`config.mk`:
```
export PLATFORM = asap7
export DESIGN_NAME = tx_seq_tracker
export DESIGN_NICKNAME = d
export VERILOG_FILES = /design/src/rtl/tx_seq_tracker.sv
export SDC_FILE = /design/constraint.sdc
export NUM_CORES = 1
export LEC_CHECK = 0
export BUFFER_PORTS_ARGS = -buffer_cell BUFx2_ASAP7_75t_R
export CELL_PAD_IN_SITES_DETAIL_PLACEMENT = 1
export CELL_PAD_IN_SITES_GLOBAL_PLACEMENT = 2
export CORE_MARGIN = 1
export CORE_UTILIZATION = 41
export CORNER = WC
export DETAILED_ROUTE_END_ITERATION = 10
export PLACE_DENSITY = 0.95
export RECOVER_POWER = 25
export REMOVE_ABC_BUFFERS = 1
export SLEW_MARGIN = 10
export SYNTH_ARGS = -nofsm -noshare
export SYNTH_HDL_FRONTEND = slang
export SYNTH_SLANG_ARGS = --single-unit
```
`constraint.sdc`:
```
# times in ps, capacitances in fF
create_clock -name clk -period 2230 [get_ports clk]
set_input_delay 0 -clock clk [delete_from_list [all_inputs] [get_ports clk]]
set_output_delay 0 -clock clk [all_outputs]
set_load 5 [all_outputs]
```
`src/rtl/tx_seq_tracker.sv`:
```
// Per-port cell tracker on the shared-memory read bus: reassembles up to CTX_NUB
// interleaved packets, checks sequence order, and aborts contexts that stall.
module tx_seq_tracker #(
  parameter int PORT_ID  = 0,
  parameter int PORT_NUB = 16,
  parameter int LEN_MAX  = 256,
  parameter int CTX_NUB  = 2,
  parameter int DATA_W   = 64,
  parameter int TIMEOUT  = 1023,
  parameter int SEL_W    = $clog2(PORT_NUB),
  parameter int LEN_W    = $clog2(LEN_MAX + 1),
  parameter int CTX_W    = (CTX_NUB > 1) ? $clog2(CTX_NUB) : 1,
  parameter int TMR_W    = $clog2(TIMEOUT + 1)
) (
  input  logic               clk,
  input  logic               rst_n,
  input  logic               flush_in,
  input  logic               rd_en_in,
  input  logic [SEL_W-1:0]   tx_in,
  input  logic [CTX_W-1:0]   ctx_in,
  input  logic [LEN_W-1:0]   seq_in,
  input  logic [LEN_W-1:0]   length_in,
  input  logic [DATA_W-1:0]  data_in,
  output logic               valid_out,
  output logic               sop_out,
  output logic               eop_out,
  output logic [CTX_W-1:0]   ctx_out,
  output logic [DATA_W-1:0]  data_out,
  output logic               drop_out,
  output logic               timeout_out,
  output logic [CTX_NUB-1:0] busy_out,
  output logic [15:0]        err_cnt_out
);

  typedef enum logic [1:0] {IDLE = 2'd0, RECV = 2'd1, DROP = 2'd2} ctx_state_e;

  ctx_state_e       state_q  [CTX_NUB];
  ctx_state_e       state_d  [CTX_NUB];
  logic [LEN_W-1:0] exp_q    [CTX_NUB];
  logic [LEN_W-1:0] exp_d    [CTX_NUB];
  logic [LEN_W-1:0] remain_q [CTX_NUB];
  logic [LEN_W-1:0] remain_d [CTX_NUB];
  logic [TMR_W-1:0] timer_q  [CTX_NUB];
  logic [TMR_W-1:0] timer_d  [CTX_NUB];

  logic               hit, ctx_ok, start_ok;
  logic [CTX_NUB-1:0] hit_vec;
  logic               valid_d, sop_d, eop_d, drop_d, timeout_d;
  logic [CTX_W-1:0]   ctx_d;
  logic [DATA_W-1:0]  data_d;
  logic [15:0]        tmo_cnt;
  logic [16:0]        err_sum;
  logic [15:0]        err_d;

  assign hit      = rd_en_in && (tx_in == SEL_W'(PORT_ID));
  assign ctx_ok   = int'(ctx_in) < CTX_NUB;
  assign start_ok = (seq_in == '0) && (length_in != '0) && (length_in <= LEN_W'(LEN_MAX));

  always_comb begin
    for (int c = 0; c < CTX_NUB; c++) begin
      hit_vec[c] = hit && ctx_ok && (int'(ctx_in) == c);
      busy_out[c] = (state_q[c] != IDLE);
    end
  end

  // State register: per-context FSM plus the registered output stage.
  always_ff @(posedge clk or negedge rst_n) begin
    if (!rst_n) begin
      for (int c = 0; c < CTX_NUB; c++) begin
        state_q[c]  <= IDLE;
        exp_q[c]    <= '0;
        remain_q[c] <= '0;
        timer_q[c]  <= '0;
      end
      valid_out   <= 1'b0;
      sop_out     <= 1'b0;
      eop_out     <= 1'b0;
      ctx_out     <= '0;
      data_out    <= '0;
      drop_out    <= 1'b0;
      timeout_out <= 1'b0;
      err_cnt_out <= '0;
    end else begin
      for (int c = 0; c < CTX_NUB; c++) begin
        state_q[c]  <= state_d[c];
        exp_q[c]    <= exp_d[c];
        remain_q[c] <= remain_d[c];
        timer_q[c]  <= timer_d[c];
      end
      valid_out   <= valid_d;
      sop_out     <= sop_d;
      eop_out     <= eop_d;
      ctx_out     <= ctx_d;
      data_out    <= data_d;
      drop_out    <= drop_d;
      timeout_out <= timeout_d;
      err_cnt_out <= err_d;
    end
  end

  // Next-state logic; a hit always clears the timer, so it beats a same-cycle expiry.
  always_comb begin
    for (int c = 0; c < CTX_NUB; c++) begin
      state_d[c]  = state_q[c];
      exp_d[c]    = exp_q[c];
      remain_d[c] = remain_q[c];
      timer_d[c]  = timer_q[c];
      if (flush_in) begin
        state_d[c]  = IDLE;
        exp_d[c]    = '0;
        remain_d[c] = '0;
        timer_d[c]  = '0;
      end else if (hit_vec[c]) begin
        timer_d[c] = '0;
        if (state_q[c] == RECV) begin
          if (seq_in == exp_q[c]) begin
            exp_d[c] = exp_q[c] + LEN_W'(1);
            if (remain_q[c] == LEN_W'(1)) state_d[c] = IDLE;
            else remain_d[c] = remain_q[c] - LEN_W'(1);
          end else begin
            state_d[c] = DROP;
          end
        end else if (start_ok && (length_in != LEN_W'(1))) begin
          state_d[c]  = RECV;
          exp_d[c]    = LEN_W'(1);
          remain_d[c] = length_in - LEN_W'(1);
        end else if (start_ok) begin
          state_d[c] = IDLE;
        end
      end else if (state_q[c] != IDLE) begin
        if (timer_q[c] == TMR_W'(TIMEOUT - 1)) begin
          state_d[c] = IDLE;
          timer_d[c] = '0;
        end else begin
          timer_d[c] = timer_q[c] + TMR_W'(1);
        end
      end
    end
  end

  // Output logic: values presented on the outputs after the next edge.
  always_comb begin
    valid_d   = 1'b0;
    sop_d     = 1'b0;
    eop_d     = 1'b0;
    drop_d    = 1'b0;
    timeout_d = 1'b0;
    tmo_cnt   = '0;
    if (!flush_in) begin
      if (hit && !ctx_ok) drop_d = 1'b1;
      for (int c = 0; c < CTX_NUB; c++) begin
        case (state_q[c])
          IDLE: if (hit_vec[c]) begin
            if (start_ok) begin
              valid_d = 1'b1;
              sop_d   = 1'b1;
              eop_d   = (length_in == LEN_W'(1));
            end else begin
              drop_d = 1'b1;
            end
          end
          RECV: if (hit_vec[c]) begin
            if (seq_in == exp_q[c]) begin
              valid_d = 1'b1;
              eop_d   = (remain_q[c] == LEN_W'(1));
            end else begin
              drop_d = 1'b1;
            end
          end else if (timer_q[c] == TMR_W'(TIMEOUT - 1)) begin
            timeout_d = 1'b1;
            tmo_cnt   = tmo_cnt + 16'd1;
          end
          DROP: if (hit_vec[c] && start_ok) begin
            valid_d = 1'b1;
            sop_d   = 1'b1;
            eop_d   = (length_in == LEN_W'(1));
          end
          default: ;
        endcase
      end
    end
    ctx_d   = valid_d ? ctx_in : '0;
    data_d  = valid_d ? data_in : '0;
    err_sum = {1'b0, err_cnt_out} + 17'(drop_d) + {1'b0, tmo_cnt};
    err_d   = err_sum[16] ? 16'hFFFF : err_sum[15:0];
  end

endmodule

```
# After elaboration in Yosys (flattened, before gate mapping)
# Cells that the tools add are included.
# totals
register_bits	146
latchBits	0
ram_bits	0
romBits	0
inputBits	91
elab_cells	182
memories	0
# classes
n_addsub	10
mul	0
div	0
order_cmp	1
n_eq_ne	20
n_shift	0
muxes	105
bitwise	1
n_reduce_logical	29
# ops
operator	count
2-to-1 mux 9 bit	20
2-to-1 mux 16 bit	6
2-to-1 mux 10 bit	8
2-to-1 mux 64 bit	1
2-to-1 mux 1 bit	46
2-to-1 mux 2 bit	16
== test 9 x 1 -> 1 bit, second input constant	3
subtractor 9 x 1 -> 9 bit, second input constant	3
adder 10 x 1 -> 10 bit, second input constant	2
== test 10 bit, second input constant	2
adder 9 x 1 -> 9 bit, second input constant	2
== test 9 bit	2
nonzero test 3 bit	6
adder 16 x 1 -> 17 bit	1
adder 17 x 16 -> 17 bit	1
adder 16 x 1 -> 16 bit, second input constant	1
AND reduction 4 bit	4
one-hot mux 1 bit (3 select lines)	4
!= test 5 x 3 -> 1 bit, second input constant	2
!= test 5 x 4 -> 1 bit, second input constant	2
less-or-equal comparator 9 bit, second input constant	1
logical NOT 9 bit	1
!= test 9 x 1 -> 1 bit, second input constant	1
nonzero test 9 bit	1
other kinds (11)	30

# Longest topological paths before layout
# Gate-level depths: netlist of the first run.
# logic_depth
depth_word	13
ltp_mapped	15

# Least setup slack after synthesis of the first run
# OpenSTA, ideal clock, no wires.
# synth_path
kind	reg-to-reg
start	reg timer_q[3] in the netlist's numbering
end	reg err_cnt_out[10]
t_arrival_ps	767.3
setup_slack_ps	1429.1
stages_incl_launch_ff	15
n_path_buf	1
period_less_slack_ps	800.9
path_cell_list	DFFASRHQNx1 -> OR4x1 -> OR4x1 -> OR3x1 -> OA21x2 -> AOI211x1 -> OA21x2 -> FAx1 -> FAx1 -> INVx1 -> OR3x1 -> OR3x1 -> NOR2x1 -> BUFx2 -> OR2x2
# synth_via
elab_chain_len	7
# synth_rtl
element	line	text
from (decl)	43	logic [TMR_W-1:0] timer_q [CTX_NUB];
from (signal, indexed assignment)	88	timer_q[c] <= timer_d[c];
== test 10 bit	169	end else if (timer_q[c] == TMR_W'(TIMEOUT - 1)) begin
2-to-1 mux 16 bit	169	
2-to-1 mux 16 bit	162	RECV: if (hit_vec[c]) begin
2-to-1 mux 16 bit	152	case (state_q[c])
2-to-1 mux 16 bit	149	if (!flush_in) begin
adder 17 x 16 -> 17 bit	184	err_sum = {1'b0, err_cnt_out} + 17'(drop_d) + {1'b0, tmo_cnt};
2-to-1 mux 16 bit	185	err_d = err_sum[16] ? 16'hFFFF : err_sum[15:0];
net err_d[10]	53	logic [15:0] err_d;
to (signal assigned)	97	err_cnt_out <= err_d;
to (decl)	32	output logic [15:0] err_cnt_out
# The timed path passes the listed nets, and every way through them passes these cells.
# A chain may end at the register's enable or synchronous reset.

# Worst setup path in the final report of the first run
# layout_path
start	reg state_q[0] in the netlist's numbering
end	reg err_cnt_out[11]
# layout_via
elab_chain_len	6
elab_cells_between_ends	9
classes_between	add/sub: 2; eq/ne: 1; mux: 5; reduce/logical: 1
# layout_rtl
element	line	text
from (decl)	37	ctx_state_e state_q [CTX_NUB];
from (signal, indexed assignment)	85	state_q[c] <= state_d[c];
== test 2 x 1 -> 1 bit / logical NOT 2 bit (equally long branches)	152	
one-hot mux 1 bit (2 select lines)	152	
2-to-1 mux 1 bit	149	
adder 16 x 1 -> 17 bit	184	
adder 17 x 16 -> 17 bit (*)	184	
2-to-1 mux 16 bit (*)	185	
net err_d[11]	53	
# The timed path passes the listed nets; every way through them passes the cells marked *.

==> out/results.ini, run 1 <==
[run_status]
status=complete, but fails checks
violations=max-slew violations

[routing]
drt-total-wl_um=4640
route.m3.wl_um=2520
ant_nets=0
m4_length_um=461
detail_route.first_pass.iterations=5
drt-initial-drc-count=280
via_per_inst=7.13
drc=0
drt-m2-wl_um=1380
wl_per_cell_um=2.98
vias=11107

[synth]
ys_seq_area_share_pct=45.8
synth-async-reset-ratio_pct=100
synth_compound_area_share_pct=16.2
syn_area_um2=121
synth_xor_area_share_pct=4.92
synth_cells=809
synth_comb_area_leader=simple AND/OR/NAND/NOR gates
synthSimpleGateAreaFrac_pct=24.7
synth_flop_cell=DFFASRHQNx1
synth.ff_latch_count=146
syn_avg_cell_area_um2=0.149
synthAdderAreaFrac_pct=0.338
synth.distinct_cells=43
yosys_warnings=1

[sta]
fin_crit_sh_pct=44.6
fin_setup_tns_ps=0
slew_viol_final=148
worstMarginPinSlew_ps=653
setup_slack_ps=1235
min_period_ps=995
hold_ws_ps=2.63
clock_skew_ps=14.1
clock.fmax_mhz=1010
hold_viol=0
setup_violations=0
relSlewSlack_pct=-104
grt_setup_unrepaired=false

[place]
dp_hpwl_um=2060
port_buffers=178
place_ws_ps=1326
placedCellCount=1224
globalplace.congestion=0.555

[clock_tree]
clock_sinks=146
cts_tree=done
clkTransAtPathRegs_ps=32
worstSkewPairLatency_ps=133
clockBufferDepth=2
postCtsSetupBuffers=0
cts_buffers=17
ctsHoldBuffers=252
htreeDepth=4
root_buffer=BUFx4

[layout]
post-route-util_pct=58.2
syn_to_final_growth_pct=40.3
final_common_cell=BUFx2
drive_gt1_share_pct=49.7
final_nets=1512
n_antenna_cell=0
fin_cells=1558
layout_common_cells=483 x BUFx2, 146 x DFFASRHQNx1, 146 x TIEHIx1, 127 x INVx1, 54 x AO21x1
num-fill-cells=2142

[global_routing]
overflow=0
track_usage_pct=13.1
grt_pass1_vias=9861
grt_start_max_net_pins=94
grt_pass1_wl_um=5880

[critical_path]
startpoint_type=register
critPathArrivalTime_ps=1094
critPathCaptureType=register
path_class=reg -> reg
crit_fanout=15
slowest_delay_ps=122
critPathRequiredTime_ps=2329
crit_path_cell_trace=INVx1, NAND2x1, OR3x1, OA21x2, AOI211x1, OA21x2, FAx1, FAx1, INVx1, OR3x1, OR3x1, NOR2x1, OR4x1, OA21x2
slowest_stage=DFFASRHQNx1

[flow_run]
maxCapViolations=0

[floorplan]
num_rows=63
ioPinCount=179
core_um2=291
start_util_pct=41.5
dieHeight_um=19.2
die_area_um2=367
die_w_um=19.2

[pwr]
ir_drop_mv=0.441
p_leak_nw=1950
p_per_area_nw_per_um2=892

[hold_path]
hp-class=in -> reg

-- per-stage QoR --
stage / instance area [um2] / total power, mW
after CTS: 166 / 0.144
after detailed placement: 140 / 0.0782
after floorplan: 123 / 0.0691
final: 169 / 0.151
after global placement: 140 / 0.0779
after global routing: 169 / 0.154
-- worst paths after layout --
path	from	to	slack [ps]	depth (start not counted)
max in group asynchronous	rst_n	exp_q[17]	1938	6
min	data_in[33]	data_out[33]	3	6
min reg2reg	remain_q[14]	remain_q[14]	88	1
min in group asynchronous	rst_n	timer_q[4]	73	6
max	state_q[0]	err_cnt_out[11]	1235	14
max reg2reg	state_q[0]	err_cnt_out[11]	1235	14
-- flip-flops by register name (all words and copies together), names as in the netlist --
register     count
timer_q         20
ctx_out          1
remain_q        18
sop_out          1
eop_out          1
err_cnt_out     16
data_out        64
drop_out         1
exp_q           18
timeout_out      1
state_q          4
valid_out        1
-- kinds of logic after synthesis --
| kind of cell | count (synthesis) |
|---|---|
| and+or+nand+nor | 292 |
| AOI/OAI and AO/OA | 167 |
| buffers and inverters | 164 |
| DFF | 146 |
| xor gates and xnor gates | 37 |
| adders and majority gates | 2 |
| other | 1 |
-- layer usage --
| layer | track usage (%) | share of wire, % | vias to the layer above |
|---|---|---|---|
| M5 | 3.24 | 5.9 | 0 |
| M1 | - | - | 3770 |
| M7 | 0 | 0 | - |
| M2 | 26.6 | 30 | 6185 |
| M6 | 0 | 0 | 0 |
| M4 | 3.18 | 9.9 | 179 |
| M3 | 30.1 | 54 | 973 |
-- synth_stat cells (all sizes together) (3+ instances only) --
cell	n	share of area (%)
OAI21	29	2.8
OA31	6	1.1
AO22	3	0.33
AO31	5	0.97
OR4	26	2.2
NAND2	20	1.4
INV	127	4.6
AO32	9	0.87
XNOR2	24	3.2
OR5	7	0.68
NOR3	5	0.66
AND4	11	0.93
AND2	93	9.1
OA211	5	0.48
OR2	21	1.5
AND5	5	0.48
BUF	37	3.3
AOI211	3	0.43
AO21	54	3.9
OAI22	5	0.60
XOR2	13	1.7
AOI21	16	1.5
OA21	23	1.9
DFFASRHQN	146	46
OR3	49	3.6
AND3	33	2.4
NOR2	20	1.4
-- worst max-delay path, delay by kind of cell, from the launching register on --
family / cells / cell delay, ps
AOI/OAI and AO/OA: 4 / 168
adders and majority gates: 2 / 147
DFF: 1 / 122
and+or+nand+nor: 6 / 420
buffers and inverters: 2 / 103
-- layout make-up --
| cell class | count | area [um2] | share of cell area, % |
|---|---|---|---|
| Clock inverter | 15 | 4.02 | 2.38 |
| Multi-Input combinational cell | 498 | 55.8 | 32.9 |
| Tap cell | 126 | 3.67 | 2.17 |
| Timing Repair Buffer | 483 | 35.2 | 20.8 |
| Tie cell | 146 | 6.39 | 3.77 |
| Sequential cell | 146 | 55.3 | 32.7 |
| Clock buffer | 17 | 3.37 | 1.99 |
| Inverter | 127 | 5.55 | 3.28 |
-- where the power goes --
part	switching, mW	leakage (nW)	internal (mW)	total [mW]
Clock	0.0347	108	0.0299	0.0647
Sequential	0.00491	285	0.0415	0.0467
Combinational	0.0208	1550	0.0173	0.0396
Power figures use the tool's default switching activity.
==> inputs of run 2 (changes only) <==
ABC_AREA = 1   (was default)
CORE_UTILIZATION = 34   (was 41)
PLACE_DENSITY = 0.91   (was 0.95)
clock period = 910 ps   (was 2230 ps; I/O delays follow)
==> out/results.ini, run 2 <==
[critical_path]
cp_num_buf_inv=2  ; unchanged
critPathRequiredTime_ps=1005  ; -1324 ps
r2r_start=exp_q[15]
slowest_delay_ps=121  ; about the same
ff2ff_setup_slack_ps=73  ; -1163 ps
slowest_stage=DFFASRHQNx1
r2r-end=err_cnt_out[5]
crit_path_cell_trace=XNOR2x2, INVx1, NAND3x1, NOR2x1, NAND2x1, NAND2x1, AO21x1, AND2x2, OAI21x1, FAx1, FAx1, AND3x1, AND3x1, AND3x1, INVx2, OAI21x1, AO21x1
r2r_cells=17  ; +3
path_class=reg -> reg
critPathArrivalTime_ps=932  ; -162 ps
crit_top_cell=AND3x1
startpoint_type=register
critPathCaptureType=register
crit_fanout=10  ; -5
path_delay_family=simple AND/OR/NAND/NOR gates

[layout]
reg_top3=data_out (64), timer_q (20)
stdcell_area_um2=182  ; +7.7%
largest_reg_flops=64  ; unchanged
top_register=data_out
layout_common_cells=523 x BUFx2, 241 x INVx1, 146 x DFFASRHQNx1, 146 x TIEHIx1, 96 x AOI21x1
syn_to_final_growth_pct=39.9
drive_gt1_share_pct=40.4  ; -9.4 points
multi_input_area_um2=61.8  ; +11%
final_nets=1731  ; +14%
num-fill-cells=2681  ; +25%
final_common_cell=BUFx2
seqCellArea_um2=55.3  ; unchanged
fin_cells=1794  ; +15%
n_antenna_cell=0  ; unchanged

[sta]
clock.fmax_mhz=1190  ; +19%
slew_viol_final=148  ; unchanged
fin_setup_tns_ps=0  ; unchanged
fin_crit_sh_pct=92.0  ; +47 points
grt_setup_unrepaired=false
setup_slack_ps=72.6  ; -1163 ps
worstMarginPinSlew_ps=642  ; -11.1 ps
setup_violations=0  ; unchanged
relSlewSlack_pct=-101  ; +3.5 points
clock_skew_ps=8.15  ; -5.98 ps
hold_viol=0  ; unchanged
min_period_ps=837  ; -157 ps

[clock_tree]
clock_sinks=146  ; unchanged
clkTransAtPathRegs_ps=26  ; -6 ps
root_buffer=BUFx4
postCtsSetupBuffers=0  ; unchanged
cts_buffers=17  ; unchanged
worstSkewPairLatency_ps=128  ; -5 ps
ctsHoldBuffers=292  ; +16%
cts_tree=done
clockBufferDepth=2  ; unchanged
htreeDepth=4  ; unchanged

[synth]
ys_seq_area_share_pct=42.5  ; -3.4 points
synth.ff_latch_count=146  ; unchanged
synth_flop_cell=DFFASRHQNx1
yosys.area.top_type_share_pct=42.5  ; -3.4 points
synthTopCellsByArea=DFFASRHQNx1 42%, AOI21x1 8.6%, INVx1 8.1%, NAND2x1 4.9%, OAI21x1 4.5%
synth.distinct_cells=41  ; -4.7%
synth-async-reset-ratio_pct=100  ; unchanged
synth_common_cells=241 x INVx1, 146 x DFFASRHQNx1, 96 x AOI21x1
syn_area_um2=130  ; +8.0%
synth_cells=974  ; +20%
synth.most_common_cell=INVx1
syn_avg_cell_area_um2=0.134  ; -10%
yosys_warnings=1  ; unchanged
yosysTopAreaCell=DFFASRHQNx1

[pwr]
p_leak_nw=2060  ; +6.1%
p_per_area_nw_per_um2=1740  ; +95%
ir_drop_mv=1.12  ; +150%
power_mw=0.317  ; +110%

[floorplan]
start_util_pct=34.3  ; -7.2 points
ioPinCount=179  ; unchanged
die_area_um2=466  ; +27%
num_rows=72  ; +14%
die_w_um=21.6  ; +13%
core_um2=380  ; +31%
dieHeight_um=21.6  ; +13%

[global_routing]
overflow=0  ; unchanged
track_usage_pct=10.1  ; -3.0 points
grt_pass1_wl_um=5870  ; -0.20%
grt_start_max_net_pins=93  ; -1.1%
grt_pass1_vias=10897  ; +11%

[hold_path]
min_to=data_out[57]
whs_path_depth=7  ; +1
hp-class=in -> reg
worstHoldStart=data_in[57]

[place]
port_buffers=178  ; unchanged
globalplace.congestion=0.570  ; +2.7%
placedCellCount=1426  ; +17%
dp_hpwl_um=2300  ; +12%
dpl_cell_area_um2=153  ; +8.9%
place_ws_ps=75.2  ; -1251 ps

[routing]
wl_per_cell_um=2.25  ; -24%
drt-initial-drc-count=233  ; -17%
drt-total-wl_um=4040  ; -13%
route.m3.wl_um=2040  ; -19%
vias=11457  ; +3.2%
ant_nets=0  ; unchanged
m4_length_um=432  ; -6.3%
detail_route.first_pass.iterations=4  ; -1
drt-m2-wl_um=1420  ; +2.9%
drc=0  ; unchanged
via_per_inst=6.39  ; -10%

[run_status]
violations=max-slew violations
status=complete, but fails checks

[flow_run]
maxCapViolations=0  ; unchanged

==> run 2: cell count changes in the layout (fill, tap and decap cells not counted), moves of 17 or more <==
cell,before,now
BUFx2,483,523
NAND2x1,20,73
NOR2x1,20,59
AO21x1,54,37
OR2x2,21,4
INVx1,127,241
AND2x4,49,2
NAND3x1,2,27
OAI21x1,29,50
AOI21x1,16,96
AND2x2,44,21
OR3x1,48,24
XOR2x2,13,32
==> run 2: routing by layer <==
metal | vias to the layer above | global-route usage [%] | share of wire [%]
M4 | 144 | 4.26 | 11
M6 | 0 | 0 | 0
M5 | 0 | 2.44 | 3.6
M3 | 701 | 21.2 | 51
M2 | 6386 | 21.4 | 35
M7 | - | 0 | 0
M1 | 4226 | - | -
==> run 2: area by class of cell <==
class	instances	share of cell area, %
inverters	246	5.96
clock buffers	21	2.13
clock inverters	10	0.624
multi-input cells	557	33.9
tie cells	146	3.50
well taps	144	2.30
repair buffers	524	21.2
flip-flops and latches	146	30.4
==> run 2: worst max path at each step <==
stage / from / endpoint / slack [ps] / cells past startpoint
3_3_place_gp: exp_q[15] / err_cnt_out[5] / 87 / 17
2_1_floorplan: state_q[3] / err_cnt_out[5] / 87 / 16
3_5_place_dp: exp_q[15] / err_cnt_out[3] / 75 / 17
6_report: exp_q[15] / err_cnt_out[5] / 73 / 17
5_1_grt: exp_q[15] / err_cnt_out[5] / 30 / 17
4_1_cts: exp_q[15] / err_cnt_out[5] / 69 / 17
==> run 2: through the flow <==
stage	hold slack, ps	util, %
floorplan	-28.2	-
global placement	28.5	40.1
detailed placement	29.6	40.1
CTS	-12.0	47.1
global route	-3.64	48.0
finish	4.14	48.0
==> run 2: kinds of logic (layout without fill, tap and decap cells) <==
family                   after synthesis  after routing  share of synthesized area, %
other                                  1            146                        0.0335
adder cells (fa/ha/maj)                2              2                         0.313
XOR/XNOR                              44             44                          5.42
AO/OA/AOI/OAI                        218            218                          18.8
buffers and inverters                270            801                          10.1
flip-flops                           146            146                          42.5
AND/OR/NAND/NOR                      293            293                          22.9
==> run 2: report_power, final <==
| part | internal [mW] | leakage (nW) | total, mW | switching [mW] |
|---|---|---|---|---|
| logic | 0.0350 | 1690 | 0.0792 | 0.0424 |
| clock network | 0.0735 | 94.3 | 0.137 | 0.0633 |
| registers | 0.0951 | 281 | 0.101 | 0.00534 |
==> run 2: worst min-delay path, delay by kind of cell <==
kind	cells	cell delay (ps)
AOI/OAI and AO/OA	1	13
buffers and inverters	6	144
==> inputs of run 3 (changes only) <==
CORE_UTILIZATION = 37   (was 34)
PLACE_DENSITY = 0.94   (was 0.91)
clock period = 810 ps   (was 910 ps; I/O delays follow)
==> out/results.ini, run 3 (synthesized netlist as in run 2, its figures left out) <==
[global_routing]
overflow=0  ; unchanged
track_usage_pct=10.9  ; +0.78 points
grt_start_max_net_pins=87  ; -6.5%
grt_pass1_wl_um=5900  ; +0.66%
grt_pass1_vias=10936  ; +0.36%

[clock_tree]
htreeDepth=4  ; unchanged
clockBufferDepth=2  ; unchanged
cts_tree=done
worstSkewPairLatency_ps=129  ; about the same
root_buffer=BUFx4
clkTransAtPathRegs_ps=23  ; -3 ps
clock_sinks=146  ; unchanged
cts_buffers=17  ; unchanged

[run_status]
status=complete, but fails checks
violations=max-slew violations

[layout]
top_register=data_out
n_antenna_cell=0  ; unchanged
post-route-util_pct=52.3  ; +4.3 points
largest_reg_flops=64  ; unchanged
stdcell_area_um2=182  ; about the same
reg_top3=data_out (64), timer_q (20)
drive_gt1_share_pct=40.7  ; +0.29 points
final_common_cell=BUFx2
syn_to_final_growth_pct=39.9  ; about the same
layout_common_cells=531 x BUFx2, 241 x INVx1, 146 x DFFASRHQNx1, 146 x TIEHIx1, 96 x AOI21x1
num-fill-cells=2601  ; -3.0%
final_nets=1739  ; +0.46%

[sta]
setup_violations=0  ; unchanged
worstMarginPinSlew_ps=611  ; -30.6 ps
min_period_ps=786  ; -51.7 ps
clock.fmax_mhz=1270  ; +6.6%
fin_setup_tns_ps=0  ; unchanged
clock_skew_ps=11.7  ; +3.51 ps
grt_setup_unrepaired=false
slew_viol_final=148  ; unchanged
relSlewSlack_pct=-91.0  ; +9.6 points
fin_crit_sh_pct=97.0  ; +5.0 points
hold_viol=0  ; unchanged

[place]
dpl_cell_area_um2=153  ; +0.65%
globalplace.congestion=0.583  ; +2.3%
port_buffers=178  ; unchanged
dp_hpwl_um=2320  ; +0.58%

[pwr]
p_per_area_nw_per_um2=1990  ; +15%
p_leak_nw=2070  ; +0.45%
ir_drop_mv=0.985  ; -12%

[hold_path]
worstHoldStart=length_in[1]
hp-class=in -> reg
min_to=remain_q[10]
whs_path_depth=5  ; -2

[critical_path]
r2r-end=err_cnt_out[5]
ff2ff_setup_slack_ps=24  ; -48 ps
slowest_stage=DFFASRHQNx1
slowest_delay_ps=98  ; -23 ps
crit_top_cell=AND3x1
critPathRequiredTime_ps=906  ; -99 ps
r2r_cells=17  ; unchanged
startpoint_type=register
cp_num_buf_inv=2  ; unchanged
critPathArrivalTime_ps=882  ; -50 ps
r2r_start=exp_q[15]
path_delay_family=simple AND/OR/NAND/NOR gates
path_class=reg -> reg
critPathCaptureType=register
crit_path_cell_trace=XNOR2x2, INVx1, NAND3x1, NOR2x1, NAND2x1, NAND2x1, AO21x1, AND2x2, OAI21x1, FAx1, FAx1, AND3x1, AND3x1, AND3x1, INVx2, OAI21x1, AO21x1
crit_fanout=10  ; unchanged

[routing]
via_per_inst=6.39  ; +0.12%
drt-total-wl_um=4170  ; +3.2%
vias=11483  ; +0.23%
drc=0  ; unchanged
drt-initial-drc-count=243  ; +4.3%
detail_route.first_pass.iterations=4  ; unchanged
ant_nets=0  ; unchanged
wl_per_cell_um=2.32  ; +3.1%

[floorplan]
die_area_um2=431  ; -7.4%
core_um2=349  ; -8.1%
ioPinCount=179  ; unchanged
start_util_pct=37.3  ; +3.0 points
die_w_um=20.8  ; -3.8%
dieHeight_um=20.8  ; -3.8%
num_rows=69  ; -4.2%

[flow_run]
maxCapViolations=0  ; unchanged

## run 3: cell count changes in the layout (fill, tap and decap cells not counted), sizes merged
cell     change
BUF          +9
CKINVDC      -1
## run 3: metal layers
layer / vias up / wire length [um] / GRT usage (%)
M7: - / 0 / 0
M6: 0 / 0 / 0
M5: 0 / 163 / 2.67
M4: 148 / 406 / 4.13
M3: 736 / 2200 / 23.5
M2: 6357 / 1390 / 22.5
M1: 4242 / - / -
## run 3: final cells by class
cell class              instances  area [um2]  share of cell area [%]
well taps                     138        4.02                    2.21
flip-flops and latches        146        55.3                    30.3
multi-input cells             557        61.8                    33.9
clock inverters                 9       0.860                   0.472
tie cells                     146        6.39                    3.50
clock buffers                  22        4.23                    2.32
inverters                     246        10.9                    5.96
repair buffers                532        38.9                    21.3
## run 3: repair_timing
item,CTS,global route
hold buffers,294,34
pin swaps,1,1
setup endpoints to repair,1,6
hold endpoints to repair,147,36
setup buffers,0,1
## run 3: worst max path at each step
stage | slack [ps] | cells after the start | end | startpoint
floorplan | -13 | 16 | err_cnt_out[5] | state_q[3]
global placement | 23 | 17 | err_cnt_out[5] | exp_q[15]
detailed placement | 12 | 17 | err_cnt_out[5] | exp_q[15]
CTS | 9 | 17 | err_cnt_out[5] | exp_q[15]
global route | 1 | 17 | err_cnt_out[5] | exp_q[15]
finish | 24 | 17 | err_cnt_out[5] | exp_q[15]
## run 3: worst reg2reg max path, delay by kind of cell (launching register included)
family / cells / stage delay (ps)
and+or+nand+nor: 8 / 301
buffers and inverters: 2 / 63
DFF: 1 / 98
xor gates and xnor gates: 1 / 50
adders and majority gates: 2 / 133
AOI/OAI and AO/OA: 4 / 113
## run 3: through the flow
step | setup WS [ps] | instances | total power [mW] | hold slack [ps]
finish | 24.3 | 1796 | 0.363 | 5.17
global route | 1.20 | 1796 | 0.375 | -0.215
CTS | 9.18 | 1761 | 0.360 | -9.64
detailed placement | 11.5 | 1436 | 0.185 | 24.3
global placement | 22.9 | 1436 | 0.184 | 25.2
floorplan | -12.5 | 1095 | 0.165 | -28.2
## run 3: power by group
part | total, mW | internal, mW | switching, mW
logic | 0.0892 | 0.0392 | 0.0483
clock network | 0.162 | 0.0894 | 0.0722
registers | 0.113 | 0.107 | 0.00552
